$ cat config.mk
export PLATFORM = asap7
export DESIGN_NAME = wb_mtimer
export DESIGN_NICKNAME = d
export VERILOG_FILES = /design/src/rtl/wb_mtimer_pkg.sv /design/src/rtl/mtimer_prescaler.sv /design/src/rtl/wb_mtimer.sv
export SDC_FILE = /design/constraint.sdc
export NUM_CORES = 1
export LEC_CHECK = 0
export BUFFER_PORTS_ARGS = -buffer_cell BUFx2_ASAP7_75t_R
export CAP_MARGIN = 20
export CORE_MARGIN = 1.5
export CORE_UTILIZATION = 55
export CORNER = BC
export CTS_CLUSTER_DIAMETER = 10
export DETAILED_ROUTE_END_ITERATION = 12
export HOLD_SLACK_MARGIN = 15.0
export PLACE_DENSITY_LB_ADDON = 0.15
export SLEW_MARGIN = 25
export SYNTH_ARGS = -nofsm -noshare
export SYNTH_HDL_FRONTEND = slang
export SYNTH_SLANG_ARGS = --single-unit
$ cat constraint.sdc
# times in ps, capacitances in fF
create_clock -name wb_clk_i -period 510 [get_ports wb_clk_i]
set_input_delay 153 -clock wb_clk_i [delete_from_list [all_inputs] [get_ports wb_clk_i]]
set_output_delay 153 -clock wb_clk_i [all_outputs]
set_load 2 [all_outputs]
$ cat src/rtl/wb_mtimer_pkg.sv
// Shared constants for the Wishbone machine timer: register offsets,
// CTRL field layout, reset values and a byte-lane merge helper.
package wb_mtimer_pkg;

  localparam logic [2:0] ADR_MTIME_LO    = 3'd0;
  localparam logic [2:0] ADR_MTIME_HI    = 3'd1;
  localparam logic [2:0] ADR_MTIMECMP_LO = 3'd2;
  localparam logic [2:0] ADR_MTIMECMP_HI = 3'd3;
  localparam logic [2:0] ADR_CTRL        = 3'd4;
  localparam logic [2:0] ADR_STATUS      = 3'd5;

  localparam int CTRL_EN_BIT    = 0;
  localparam int CTRL_PRESC_LSB = 8;
  localparam int PRESC_W        = 8;

  localparam logic [63:0] MTIMECMP_RESET = 64'hFFFF_FFFF_FFFF_FFFF;

  // Bytes whose sel bit is set take the new data, the rest keep the old value.
  function automatic logic [31:0] apply_sel(input logic [31:0] old_val,
                                            input logic [31:0] new_val,
                                            input logic [3:0]  sel);
    logic [31:0] res;
    res = old_val;
    for (int i = 0; i < 4; i++) begin
      if (sel[i]) res[8*i +: 8] = new_val[8*i +: 8];
    end
    return res;
  endfunction

  function automatic logic is_mapped(input logic [2:0] adr);
    return adr <= ADR_STATUS;
  endfunction

endpackage

$ cat src/rtl/mtimer_prescaler.sv
// Prescaler for the machine timer: counts 0..presc while enabled and
// flags the wrap cycle as a tick.
module mtimer_prescaler
  import wb_mtimer_pkg::*;
(
  input  logic               clk,
  input  logic               rst,
  input  logic               en,
  input  logic [PRESC_W-1:0] presc,
  input  logic               clr,
  output logic               tick
);

  logic [PRESC_W-1:0] cnt;

  // ">=" lets the counter recover if presc is lowered below the running count.
  assign tick = en && (cnt >= presc);

  always_ff @(posedge clk) begin
    if (rst) begin
      cnt <= '0;
    end else if (clr) begin
      cnt <= '0;
    end else if (en) begin
      cnt <= tick ? '0 : cnt + 1'b1;
    end
  end

endmodule

$ cat src/rtl/wb_mtimer.sv
// Wishbone-attached RISC-V style machine timer: 64-bit mtime/mtimecmp,
// prescaled tick, atomic high-word read shadow and level interrupt.
module wb_mtimer
  import wb_mtimer_pkg::*;
#(
  parameter logic [PRESC_W-1:0] PRESC_RESET = 8'd0
) (
  input  logic        wb_clk_i,
  input  logic        wb_rst_i,
  input  logic [2:0]  wb_adr_i,
  input  logic [31:0] wb_dat_i,
  input  logic [3:0]  wb_sel_i,
  input  logic        wb_we_i,
  input  logic        wb_cyc_i,
  input  logic        wb_stb_i,
  output logic [31:0] wb_dat_o,
  output logic        wb_ack_o,
  output logic        wb_err_o,
  output logic        timer_irq_o
);

  logic [63:0]        mtime;
  logic [63:0]        mtime_next;
  logic [63:0]        mtimecmp;
  logic [31:0]        mtime_shadow;
  logic               ctrl_en;
  logic [PRESC_W-1:0] ctrl_presc;
  logic [31:0]        ctrl_word;
  logic [31:0]        ctrl_wdata;
  logic [31:0]        rdata;
  logic               req;
  logic               mapped;
  logic               wr;
  logic               rd;
  logic               wr_ctrl;
  logic               tick;

  // The terminate flops mask the request so a held strobe is served every other cycle.
  assign req     = wb_cyc_i & wb_stb_i & ~wb_ack_o & ~wb_err_o;
  assign mapped  = is_mapped(wb_adr_i);
  assign wr      = req & mapped & wb_we_i;
  assign rd      = req & mapped & ~wb_we_i;
  assign wr_ctrl = wr && (wb_adr_i == ADR_CTRL);

  mtimer_prescaler u_prescaler (
    .clk   (wb_clk_i),
    .rst   (wb_rst_i),
    .en    (ctrl_en),
    .presc (ctrl_presc),
    .clr   (wr_ctrl && (wb_sel_i != 4'b0000)),
    .tick  (tick)
  );

  always_comb begin
    ctrl_word = '0;
    ctrl_word[CTRL_EN_BIT] = ctrl_en;
    ctrl_word[CTRL_PRESC_LSB +: PRESC_W] = ctrl_presc;
    ctrl_wdata = apply_sel(ctrl_word, wb_dat_i, wb_sel_i);
  end

  // A bus write to either mtime half takes priority over the tick increment.
  always_comb begin
    mtime_next = mtime;
    if (wr && (wb_adr_i == ADR_MTIME_LO)) begin
      mtime_next[31:0] = apply_sel(mtime[31:0], wb_dat_i, wb_sel_i);
    end else if (wr && (wb_adr_i == ADR_MTIME_HI)) begin
      mtime_next[63:32] = apply_sel(mtime[63:32], wb_dat_i, wb_sel_i);
    end else if (tick) begin
      mtime_next = mtime + 64'd1;
    end
  end

  always_comb begin
    rdata = '0;
    case (wb_adr_i)
      ADR_MTIME_LO:    rdata = mtime[31:0];
      ADR_MTIME_HI:    rdata = mtime_shadow;
      ADR_MTIMECMP_LO: rdata = mtimecmp[31:0];
      ADR_MTIMECMP_HI: rdata = mtimecmp[63:32];
      ADR_CTRL:        rdata = ctrl_word;
      ADR_STATUS:      rdata = {31'd0, timer_irq_o};
      default:         rdata = '0;
    endcase
  end

  always_ff @(posedge wb_clk_i) begin
    if (wb_rst_i) begin
      mtime        <= '0;
      mtime_shadow <= '0;
      mtimecmp     <= MTIMECMP_RESET;
      ctrl_en      <= 1'b0;
      ctrl_presc   <= PRESC_RESET;
      wb_ack_o     <= 1'b0;
      wb_err_o     <= 1'b0;
      wb_dat_o     <= '0;
      timer_irq_o  <= 1'b0;
    end else begin
      mtime <= mtime_next;
      if (wr && (wb_adr_i == ADR_MTIMECMP_LO)) begin
        mtimecmp[31:0] <= apply_sel(mtimecmp[31:0], wb_dat_i, wb_sel_i);
      end
      if (wr && (wb_adr_i == ADR_MTIMECMP_HI)) begin
        mtimecmp[63:32] <= apply_sel(mtimecmp[63:32], wb_dat_i, wb_sel_i);
      end
      if (wr_ctrl) begin
        ctrl_en    <= ctrl_wdata[CTRL_EN_BIT];
        ctrl_presc <= ctrl_wdata[CTRL_PRESC_LSB +: PRESC_W];
      end
      // Freezing the upper half here makes a LO-then-HI read pair coherent.
      if (rd && (wb_adr_i == ADR_MTIME_LO)) begin
        mtime_shadow <= mtime[63:32];
      end
      wb_ack_o    <= req & mapped;
      wb_err_o    <= req & ~mapped;
      wb_dat_o    <= rd ? rdata : 32'd0;
      timer_irq_o <= (mtime >= mtimecmp);
    end
  end

endmodule

==> metrics.md, run 1 <==
| Metric | Value |
|---|---|
| Status | complete, no violations |
| Minimum clock period | 389.8 ps |
| Post-synth cell types | 37 |
| Nets@finish | 1599 |
| Post-Place Cell Area | 191.2 sq um |
| Final Max Slew Viols | 0 |
| DRC Markers | 0 |
| Setup_tns | 0 ps |
| Crit Path Category | reg2reg |
| IO Pins | 79 |
| Critical Path AT | 453 ps |
| Routed wl M4 | 601 um |
| GR Util All Layers | 12.28% |
| Seq cells post-synth | 212 |
| Register area share after synthesis | 32.71% |
| Cells after synthesis | 1557 |
| Worst clock skew | 6.342 ps |
| Worst Hold Class | reg2reg |
| Internal reg-to-reg setup slack | 120 ps |
| Commonest non-fill, non-tap cell in the layout | DFFHQNx1 |
| PD cells | 6201 nW/um^2 |
| Async SR Flop Fraction | 0% |
| H-tree lvl count | 1 |
| M3 routed WL | 2339 um |
| Rows | 68 |
| Ys Warns | 1 |
| Worst slew pin tran | 166.3 ps |
| Crit Path Max Fanout | 13 |
| RSZ-0062 raised after global routing | false |
| Via density | 8.737 |
| Rel. slew slack | 48.03% |
| CTS tree | done |
| DRT Wirelength | 4906 um |
| Vias in the first global route | 12860 |
| Placed Instances | 1663 |
| Clock-pin slew on the worst setup and hold paths | 12 ps |
| Detailed Route Iter0 Violations | 502 |
| ANT nets after route | 0 |
| Post-DP HPWL | 3467 um |
| Startpoint types | flop |
| Total Power Consumption | 1.221 mW |
| Number of buffers created by CTS | 26 |
| VDD IR-drop max | 0.001959 V |
| Die width | 21.54 um |
| Gr ovfl total | 0 |
| Die area | 463.9 sq um |
| Core Box Area | 340.1 sq um |
| # diodes | 0 |
| Leakage | 130.6 nW |
| Max-cap violation count | 0 |
| CTS sink cnt | 212 |
| GPL Wtd Cong | 0.6080 |
| Final core utilization | 57.90% |
| Setup Viol. Count Final | 0 |
| First-pass GRT wire length | 7256 um |
| Final period utilization | 76.44% |
| Vias | 14900 |
| Initial Utilization | 55.58% |
| Final hold viol count | 0 |
| Cell Area, Synth | 189.0 sq um |
| Clock Tree Buf Depth | 3 |
| Post-CTS Setup Inserts | 0 |
| Layout cell share with drive strength beyond 1 | 30.66% |
| Top_reg_cell synth | DFFHQNx1 |
| Post-CTS Hold Buffers | 0 |
| Area growth from synthesis to layout | 4.165% |
| First-pass DRT Iterations | 4 |
| FMAX | 2565 MHz |
| Largest net degree at the start of global routing | 105 |
| Clock root cell | BUFx4 |
| Final cell count without fillers | 1705 |
| Most frequent cells in the layout | DFFHQNx1, AO21x1, INVx1 |
| Worst-skew pair later-pin latency | 75 ps |
| Post-route cell area | 196.9 sq um |
| Die H | 21.54 um |
| DRT M2 WL | 1799 um |
| Resized cells post-CTS | 0 |
| Max Used Layer | M5 |
| Worst Path Required | 573 ps |
| Synthesized Nets | 1601 |
| IO buf count | 78 |
| Post-Syn Area per Cell | 0.1214 sq um |
| Critical Path End Type | flop |
| Mean routed wirelength per cell | 2.877 um |
==> cell usage after synthesis, types with 13 or more instances <==
master	count	area share, %
OR2x2	87	4.0
AND2x2	38	1.8
AO22x1	20	1.4
DFFHQNx1	212	33
XNOR2x2	37	3.1
AND4x1	18	0.97
AND3x1	41	1.9
AO21x1	191	8.8
OAI22x1	26	2.0
AO221x1	13	1.0
AO32x1	66	4.1
NAND2x1	125	5.8
OA22x2	13	1.0
OA211x2	79	4.9
OA21x2	49	2.6
NOR2x1	60	2.8
BUFx2	120	4.6
OAI21x1	22	1.4
INVx1	172	4.0
OR4x1	22	1.2
OR3x1	54	2.5
==> cell type report <==
class	instances	area, sq um
multi-input cells	1049	110.6
inverters	172	7.538
repair buffers	94	7.261
well taps	136	3.966
fillers	1871	143.2
flip-flops and latches	212	61.82
clock buffers	42	5.730
==> logic make-up after synthesis <==
kind of cell | after synthesis | share of synthesized area, %
AOI/OAI and AO/OA | 533 | 32.09
xor gates and xnor gates | 43 | 3.649
adders and majority gates | 11 | 0.7637
buffers and inverters | 296 | 8.794
DFF | 212 | 32.71
and+or+nand+nor | 462 | 22.00
==> flip-flops by register name (all words and copies together) (netlist names), 8 cells and up <==
name / flops
mtimecmp: 64
mtime: 64
ctrl_presc: 8
wb_dat_o: 32
u_prescaler.cnt: 8
mtime_shadow: 32
==> critical path, cell delays in order (launching register included) <==
cell and delay (ps):
DFFHQNx1 52, OR5x1 48, OR5x1 65, OR4x1 66, OR4x1 58, NOR2x1 24, AND4x1 24, AO21x1 12
AO32x1 17
==> through the flow <==
| step | setup WS, ps | hold WS, ps |
|---|---|---|
| after floorplan | 143.0 | 46.74 |
| after global placement | 48.13 | 48.12 |
| after detailed placement | 46.62 | 48.36 |
| after CTS | 125.4 | 48.77 |
| after global routing | 112.0 | 50.91 |
| final | 120.2 | 48.71 |
==> power breakdown <==
part / internal [mW] / switching [mW]
Combinational: 0.0289 / 0.0544
Clock: 0.271 / 0.230
Sequential: 0.633 / 0.00421
==> layer usage <==
layer  up-vias  global-route usage [%]
M5           0                   2.749
M2        8082                   29.80
M4         129                   2.807
M3        1157                   24.42
M7           -                       0
M6           0                       0
M1        5528                       -
==> worst paths after layout <==
check / start / to / cells past startpoint
worst max-delay path: mtime[1] / mtime[60] / 8
worst min-delay path: u_prescaler.cnt[5] / u_prescaler.cnt[5] / 2
worst max register to register: mtime[1] / mtime[60] / 8
worst min register to register: u_prescaler.cnt[5] / u_prescaler.cnt[5] / 2
(Power assumes the default switching activity.)
==> run 2: changes to the inputs <==
==> constraint.sdc (replaced) <==
# times in ps, capacitances in fF
create_clock -name wb_clk_i -period 320 [get_ports wb_clk_i]
set_input_delay 96 -clock wb_clk_i [delete_from_list [all_inputs] [get_ports wb_clk_i]]
set_output_delay 96 -clock wb_clk_i [all_outputs]
set_load 2 [all_outputs]
==> run 2 against run 1 <==
  * Clock-buffer cell count rose by 2
  * Maximum frequency increased by 28%
  * Total power increased by 66%
  * Hold slack worse by 13 ps
  * First-iteration DRC count decreased by 9.2%
  * Sequential cell count is the same
  * Utilization grew 2.5 points
  * Sequential share of layout area fell by 1.3 points
  * Clock power increased by 74%
  * Critical path type unchanged
==> metrics.md, run 2 (synthesized netlist as in run 1, its figures left out) <==
| Metric | Value |
|---|---|
| Clock Tree Buf Depth | 3 |
| Max-cap violation count | 0 |
| Critical Path AT | 369 ps |
| Clock root cell | BUFx4 |
| Worst reg2reg endpoint | mtime[39] |
| WHS Path Cells | 2 |
| RSZ-0062 raised after global routing | false |
| Number of buffers created by CTS | 26 |
| Final Max Slew Viols | 0 |
| Final hold viol count | 0 |
| Worst-skew pair later-pin latency | 75 ps |
| Fillers | 1872 |
| Leakage | 143.8 nW |
| IO Pins | 79 |
| First-pass GRT wire length | 7457 um |
| Die width | 21.54 um |
| Startpoint types | flop |
| Worst slew pin tran | 188.6 ps |
| CTS sink cnt | 212 |
| Top Registers | mtime x64, mtimecmp x64 |
| Critical Path End Type | flop |
| Crit-path cells | OR5x1, OR5x1, OR4x1, OR4x1, BUFx3, OAI21x1, AND3x1, AO21x1, OA211x2 |
| Worst clock skew | 5.910 ps |
| Layout cell share with drive strength beyond 1 | 34.18% |
| Initial Utilization | 55.58% |
| Resized cells post-CTS | 0 |
| Area growth from synthesis to layout | 8.717% |
| VDD IR-drop max | 0.002966 V |
| DRT Wirelength | 4991 um |
| Commonest non-fill, non-tap cell in the layout | DFFHQNx1 |
| Internal reg-to-reg setup slack | 16 ps |
| Post-Place Cell Area | 199.0 sq um |
| Crit Path Category | reg2reg |
| GR Util All Layers | 12.61% |
| Max incr delay on CP | 50 ps |
| Core Box Area | 340.1 sq um |
| Worst r2r src | mtime[4] |
| DRC Markers | 0 |
| Slowest stage cell, crit path | OR5x1 |
| Post-CTS Hold Buffers | 0 |
| Final core utilization | 60.43% |
| Post-DP HPWL | 3633 um |
| Clock-pin slew on the worst setup and hold paths | 13 ps |
| Detailed Route Iter0 Violations | 456 |
| Nets@finish | 1681 |
| First-pass DRT Iterations | 4 |
| Worst Hold Class | in2reg |
| H-tree lvl count | 1 |
| Rows | 68 |
| PD cells | 9862 nW/um^2 |
| FMAX | 3289 MHz |
| Post-route cell area | 205.5 sq um |
| # diodes | 0 |
| HP Start | wb_adr_i[2] |
| Gr ovfl total | 0 |
| FF-to-FF path depth | 9 |
| Die H | 21.54 um |
| Final period utilization | 95.02% |
| Crit Path Max Fanout | 6 |
| CTS tree | done |
| Post-CTS Setup Inserts | 0 |
| Largest net degree at the start of global routing | 105 |
| Vias in the first global route | 13280 |
| ANT nets after route | 0 |
| IO buf count | 78 |
| Worst Path Required | 385 ps |
| Setup Viol. Count Final | 0 |
| Status | complete, no violations |
| Via density | 8.600 |
| Die area | 463.9 sq um |
| GPL Wtd Cong | 0.5988 |
| Rel. slew slack | 41.08% |
| Vias | 15390 |
| Hold Crit Endpoint | wb_err_o |
| Mean routed wirelength per cell | 2.790 um |
| Most frequent cells in the layout | DFFHQNx1, AO21x1, INVx1 |
| Minimum clock period | 304.1 ps |
## run 2: cell count changes in the layout (fill, tap and decap cells not counted)
cell	previous run	this run
BUFx6f	3	15
BUFx4f	3	9
BUFx12	0	2
BUFx2	90	84
BUFx3	13	83
## run 2: worst max path at each step
stage,startpoint,endpoint,slack (ps),cells after the start
after floorplan,wb_adr_i[2],mtime[29],10,10
after global placement,wb_stb_i,mtime[51],-4,9
after detailed placement,wb_stb_i,mtime[51],-6,9
after CTS,mtime[4],mtime[55],21,8
after global routing,mtime[4],mtime[43],14,8
final,mtime[4],mtime[39],16,9
## run 2: area by class of cell
cell class / instances / area [sq um] / share of cell area (%)
Timing Repair Buffer: 176 / 15.13 / 7.365
Tap cell: 136 / 3.966 / 1.930
Clock buffer: 44 / 6.459 / 3.143
Multi-Input combinational cell: 1049 / 110.6 / 53.81
Sequential cell: 212 / 61.82 / 30.08
Inverter: 172 / 7.538 / 3.668
## run 2: metal layers
metal | share of wire [%] | routed length (um) | vias to the layer above | track usage [%]
M7 | 0 | 0 | - | 0
M6 | 0 | 0 | 0 | 0
M5 | 2.9 | 146 | 0 | 2.452
M4 | 13 | 665 | 152 | 2.782
M3 | 48 | 2384 | 1222 | 25.45
M2 | 36 | 1795 | 8317 | 30.55
M1 | - | - | 5694 | -
## run 2: critical path: cells and delay by family, from the launching register on
kind / cells / cell delay (ps)
AO/OA/AOI/OAI: 3 / 40
buffers and inverters: 1 / 23
flip-flops: 1 / 39
AND/OR/NAND/NOR: 5 / 189
## run 2: power by group
group	switching, mW	internal, mW	total [mW]
combinational	0.0904	0.0534	0.144
sequential	0.00520	1.01	1.01
clock	0.375	0.494	0.869
## run 2: stage by stage
| stage | TNS [ps] | instances | setup slack, ps | hold WS [ps] | total power, mW |
|---|---|---|---|---|---|
| finish | 0 | 1789 | 15.95 | 35.70 | 2.027 |
| global route | 0 | 1789 | 13.93 | 32.36 | 2.064 |
| CTS | 0 | 1789 | 20.66 | 34.43 | 2.025 |
| detailed placement | -7.669 | 1745 | -5.938 | 48.39 | 1.188 |
| global placement | -3.579 | 1745 | -3.579 | 48.13 | 1.188 |
| floorplan | 0 | 1557 | 10.01 | 46.74 | 1.142 |
==> run 3: changes to the inputs <==
--- a/config.mk
+++ b/config.mk
@@ -5,6 +5,7 @@
 export SDC_FILE = /design/constraint.sdc
 export NUM_CORES = 1
 export LEC_CHECK = 0
+export ABC_AREA = 1
 export BUFFER_PORTS_ARGS = -buffer_cell BUFx2_ASAP7_75t_R
 export CAP_MARGIN = 20
 export CORE_MARGIN = 1.5
==> run 3 against run 2 <==
  * Clock skew is 0.17 ps lower
  * Synthesized cell count grew 14%
  * Area after synthesis rose by 10%
  * Critical path type unchanged
==> metrics.md, run 3 <==
| Metric | Value |
|---|---|
| Area growth from synthesis to layout | 7.045% |
| Worst reg2reg endpoint | mtime[57] |
| Critical Path AT | 343 ps |
| Post-Place Cell Area | 215.5 sq um |
| Post-CTS Setup Inserts | 0 |
| Synthesized Nets | 1818 |
| Final hold viol count | 0 |
| Internal reg-to-reg setup slack | 36 ps |
| Gr ovfl total | 0 |
| Top cells by area, synth | DFFHQNx1, NOR2x1, AO21x1 |
| Xor/xnor share of the synthesized area | 5.643% |
| Post-DP HPWL | 3879 um |
| CTS tree | done |
| Post-route cell area | 222.6 sq um |
| CTS sink cnt | 212 |
| Hold Crit Endpoint | ctrl_en |
| Vias in the first global route | 13890 |
| M3 routed WL | 2492 um |
| WHS Path Cells | 2 |
| Clock root cell | BUFx4 |
| Nets@finish | 1877 |
| Worst Hold Class | in2reg |
| Status | complete, no violations |
| Largest family of logic cells by synthesized area | simple AND/OR/NAND/NOR gates |
| Cell Area, Synth | 208.0 sq um |
| Net Sw Frac | 23.23% |
| Int Power | 1.628 mW |
| Seq cells post-synth | 212 |
| Crit Path Max Fanout | 5 |
| Slowest stage cell, crit path | DFFHQNx1 |
| Ys Warns | 1 |
| Sw Pwr | 0.4927 mW |
| Synth top area share | 29.72% |
| Clock Power Share | 44.1% |
| First-pass GRT wire length | 7788 um |
| Final core utilization | 59.91% |
| IO buf count | 78 |
| Buffers & Inverters on Critical Path | 1 |
| H-tree lvl count | 1 |
| Post-synth cell types | 37 |
| Worst slew pin tran | 161.0 ps |
| Crit-path cells | NOR2x1, NAND2x1, NOR3x1, NAND3x1, NOR2x1, INVx1, OAI21x1, AOI21x1, OAI21x1, AOI21x1 |
| Core Box Area | 371.6 sq um |
| Largest net degree at the start of global routing | 60 |
| Async SR Flop Fraction | 0% |
| Cells after synthesis | 1774 |
| Setup_tns | 0 ps |
| Routed wl M4 | 548 um |
| Simple-Gate Fraction of Synth Area | 27.19% |
| DRC Markers | 0 |
| Max incr delay on CP | 57 ps |
| Sequential share of power | 48.2% |
| Rel. slew slack | 49.68% |
| Die width | 22.45 um |
| # diodes | 0 |
| Count leader, synth | INVx1 |
| Final period utilization | 88.81% |
| Worst-skew pair later-pin latency | 75 ps |
| Worst Path Required | 379 ps |
| Vias | 15600 |
| Most frequent cells in the layout | INVx1, DFFHQNx1, NOR2x1 |
| FF-to-FF path depth | 10 |
| First-pass DRT Iterations | 6 |
| GPL Wtd Cong | 0.5999 |
| Worst clock skew | 5.737 ps |
| Top_reg_cell synth | DFFHQNx1 |
| Minimum clock period | 284.2 ps |
| FMAX | 3519 MHz |
| Die H | 22.45 um |
| DRT M2 WL | 2007 um |
| Via density | 7.822 |
| Top Registers | mtime x64, mtimecmp x64 |
| Rows | 71 |
| Initial Utilization | 55.97% |
| Detailed Route Iter0 Violations | 300 |
| Critical Path End Type | flop |
| Commonest non-fill, non-tap cell in the layout | INVx1 |
| HP Start | wb_dat_i[0] |
| Clock-pin slew on the worst setup and hold paths | 13 ps |
| Post-Syn Area per Cell | 0.1172 sq um |
| Final Max Slew Viols | 0 |
| PD cells | 9526 nW/um^2 |
| Post-CTS Hold Buffers | 0 |
| ANT nets after route | 0 |
| Register area share after synthesis | 29.72% |
| Clock Tree Buf Depth | 3 |
| Die area | 503.8 sq um |
| Crit Path Category | reg2reg |
| Layout cell share with drive strength beyond 1 | 22.34% |
| IO Pins | 79 |
| Number of buffers created by CTS | 26 |
| GR Util All Layers | 12.03% |
| Compound-Gate Fraction of Synth Area | 27.05% |
| DRT Wirelength | 5142 um |
| Worst r2r src | mtime[2] |
| VDD IR-drop max | 0.003222 V |
| Combinational share of power | 7.7% |
| Resized cells post-CTS | 0 |
| Max-cap violation count | 0 |
| RSZ-0062 raised after global routing | false |
| Mean routed wirelength per cell | 2.577 um |
| Leakage | 141.3 nW |
| Yosys top cell by area | DFFHQNx1 |
| Startpoint types | flop |
| Setup Viol. Count Final | 0 |
| CP top delay family | simple AND/OR/NAND/NOR gates |
| Top post-synthesis cells by count | INVx1, DFFHQNx1, NOR2x1, AO21x1, NAND2x1 |
| Area share of fa/ha/maj cells after synthesis | 1.325% |
| Total Power Consumption | 2.121 mW |
run 3: cell count changes after synthesis, moves of 18 or more:
cell | previous run | this run
AO32x1 | 66 | 11
OA211x2 | 79 | 42
AOI21x1 | 11 | 73
INVx1 | 172 | 252
OR4x1 | 22 | 4
NAND2x1 | 125 | 200
OR3x1 | 54 | 2
AND3x1 | 41 | 74
NAND3x1 | 0 | 29
OR2x2 | 87 | 9
BUFx2 | 120 | 86
NOR2x1 | 60 | 210
OAI21x1 | 22 | 62
XOR2x2 | 6 | 40
run 3: area by class of cell:
class / count / area, sq um
Multi-Input combinational cell: 1208 / 127.4
Clock buffer: 47 / 7.071
Inverter: 256 / 11.26
Timing Repair Buffer: 129 / 10.86
Clock inverter: 1 / 0.07290
Fill cell: 2071 / 149.0
Sequential cell: 212 / 61.82
Tap cell: 142 / 4.141
run 3: kinds of logic after synthesis:
family,Yosys count
AOI/OAI and AO/OA,516
DFF,212
and+or+nand+nor,598
xor gates and xnor gates,73
buffers and inverters,354
adders and majority gates,21
run 3: how the worst max path moves through the flow:
stage | startpoint | end | cells after the start
floorplan | wb_stb_i | mtime[38] | 10
global placement | wb_adr_i[2] | mtime[6] | 10
detailed placement | wb_adr_i[2] | mtime[6] | 10
CTS | mtime[2] | mtime[57] | 10
global route | mtime[2] | mtime[48] | 10
finish | mtime[2] | mtime[57] | 10
run 3: stage by stage:
stage / hold slack, ps / std cells / worst slack [ps]
2_1_floorplan: 45.69 / 1774 / 34.21
3_3_place_gp: 49.01 / 1947 / 0.1831
3_5_place_dp: 49.49 / 1947 / -1.283
4_1_cts: 44.25 / 1995 / 40.17
5_1_grt: 42.02 / 1995 / 27.38
6_report: 48.12 / 1995 / 35.80
run 3: worst register-to-register path, stage delays in order (launching register included):
cell and delay (ps):
DFFHQNx1 57, NOR2x1 23, NAND2x1 25, NOR3x1 29, NAND3x1 33, NOR2x1 32
INVx1 27, OAI21x1 11, AOI21x1 12, OAI21x1 10, AOI21x1 10
run 3: power groups by stage:
| stage | registers (mW) | logic, mW | clock network (mW) |
|---|---|---|---|
| floorplan | 1.05 | 0.120 | 0 |
| global placement | 1.05 | 0.161 | 0 |
| detailed placement | 1.05 | 0.161 | 0 |
| CTS | 1.02 | 0.162 | 0.936 |
| global route | 1.02 | 0.169 | 0.973 |
| finish | 1.02 | 0.164 | 0.936 |
run 3: layer usage:
layer,global-route usage (%),part of all wire (%)
M4,2.673,11
M6,0,0
M2,29.25,39
M3,24.54,48
M7,0,0
M5,1.748,1.8
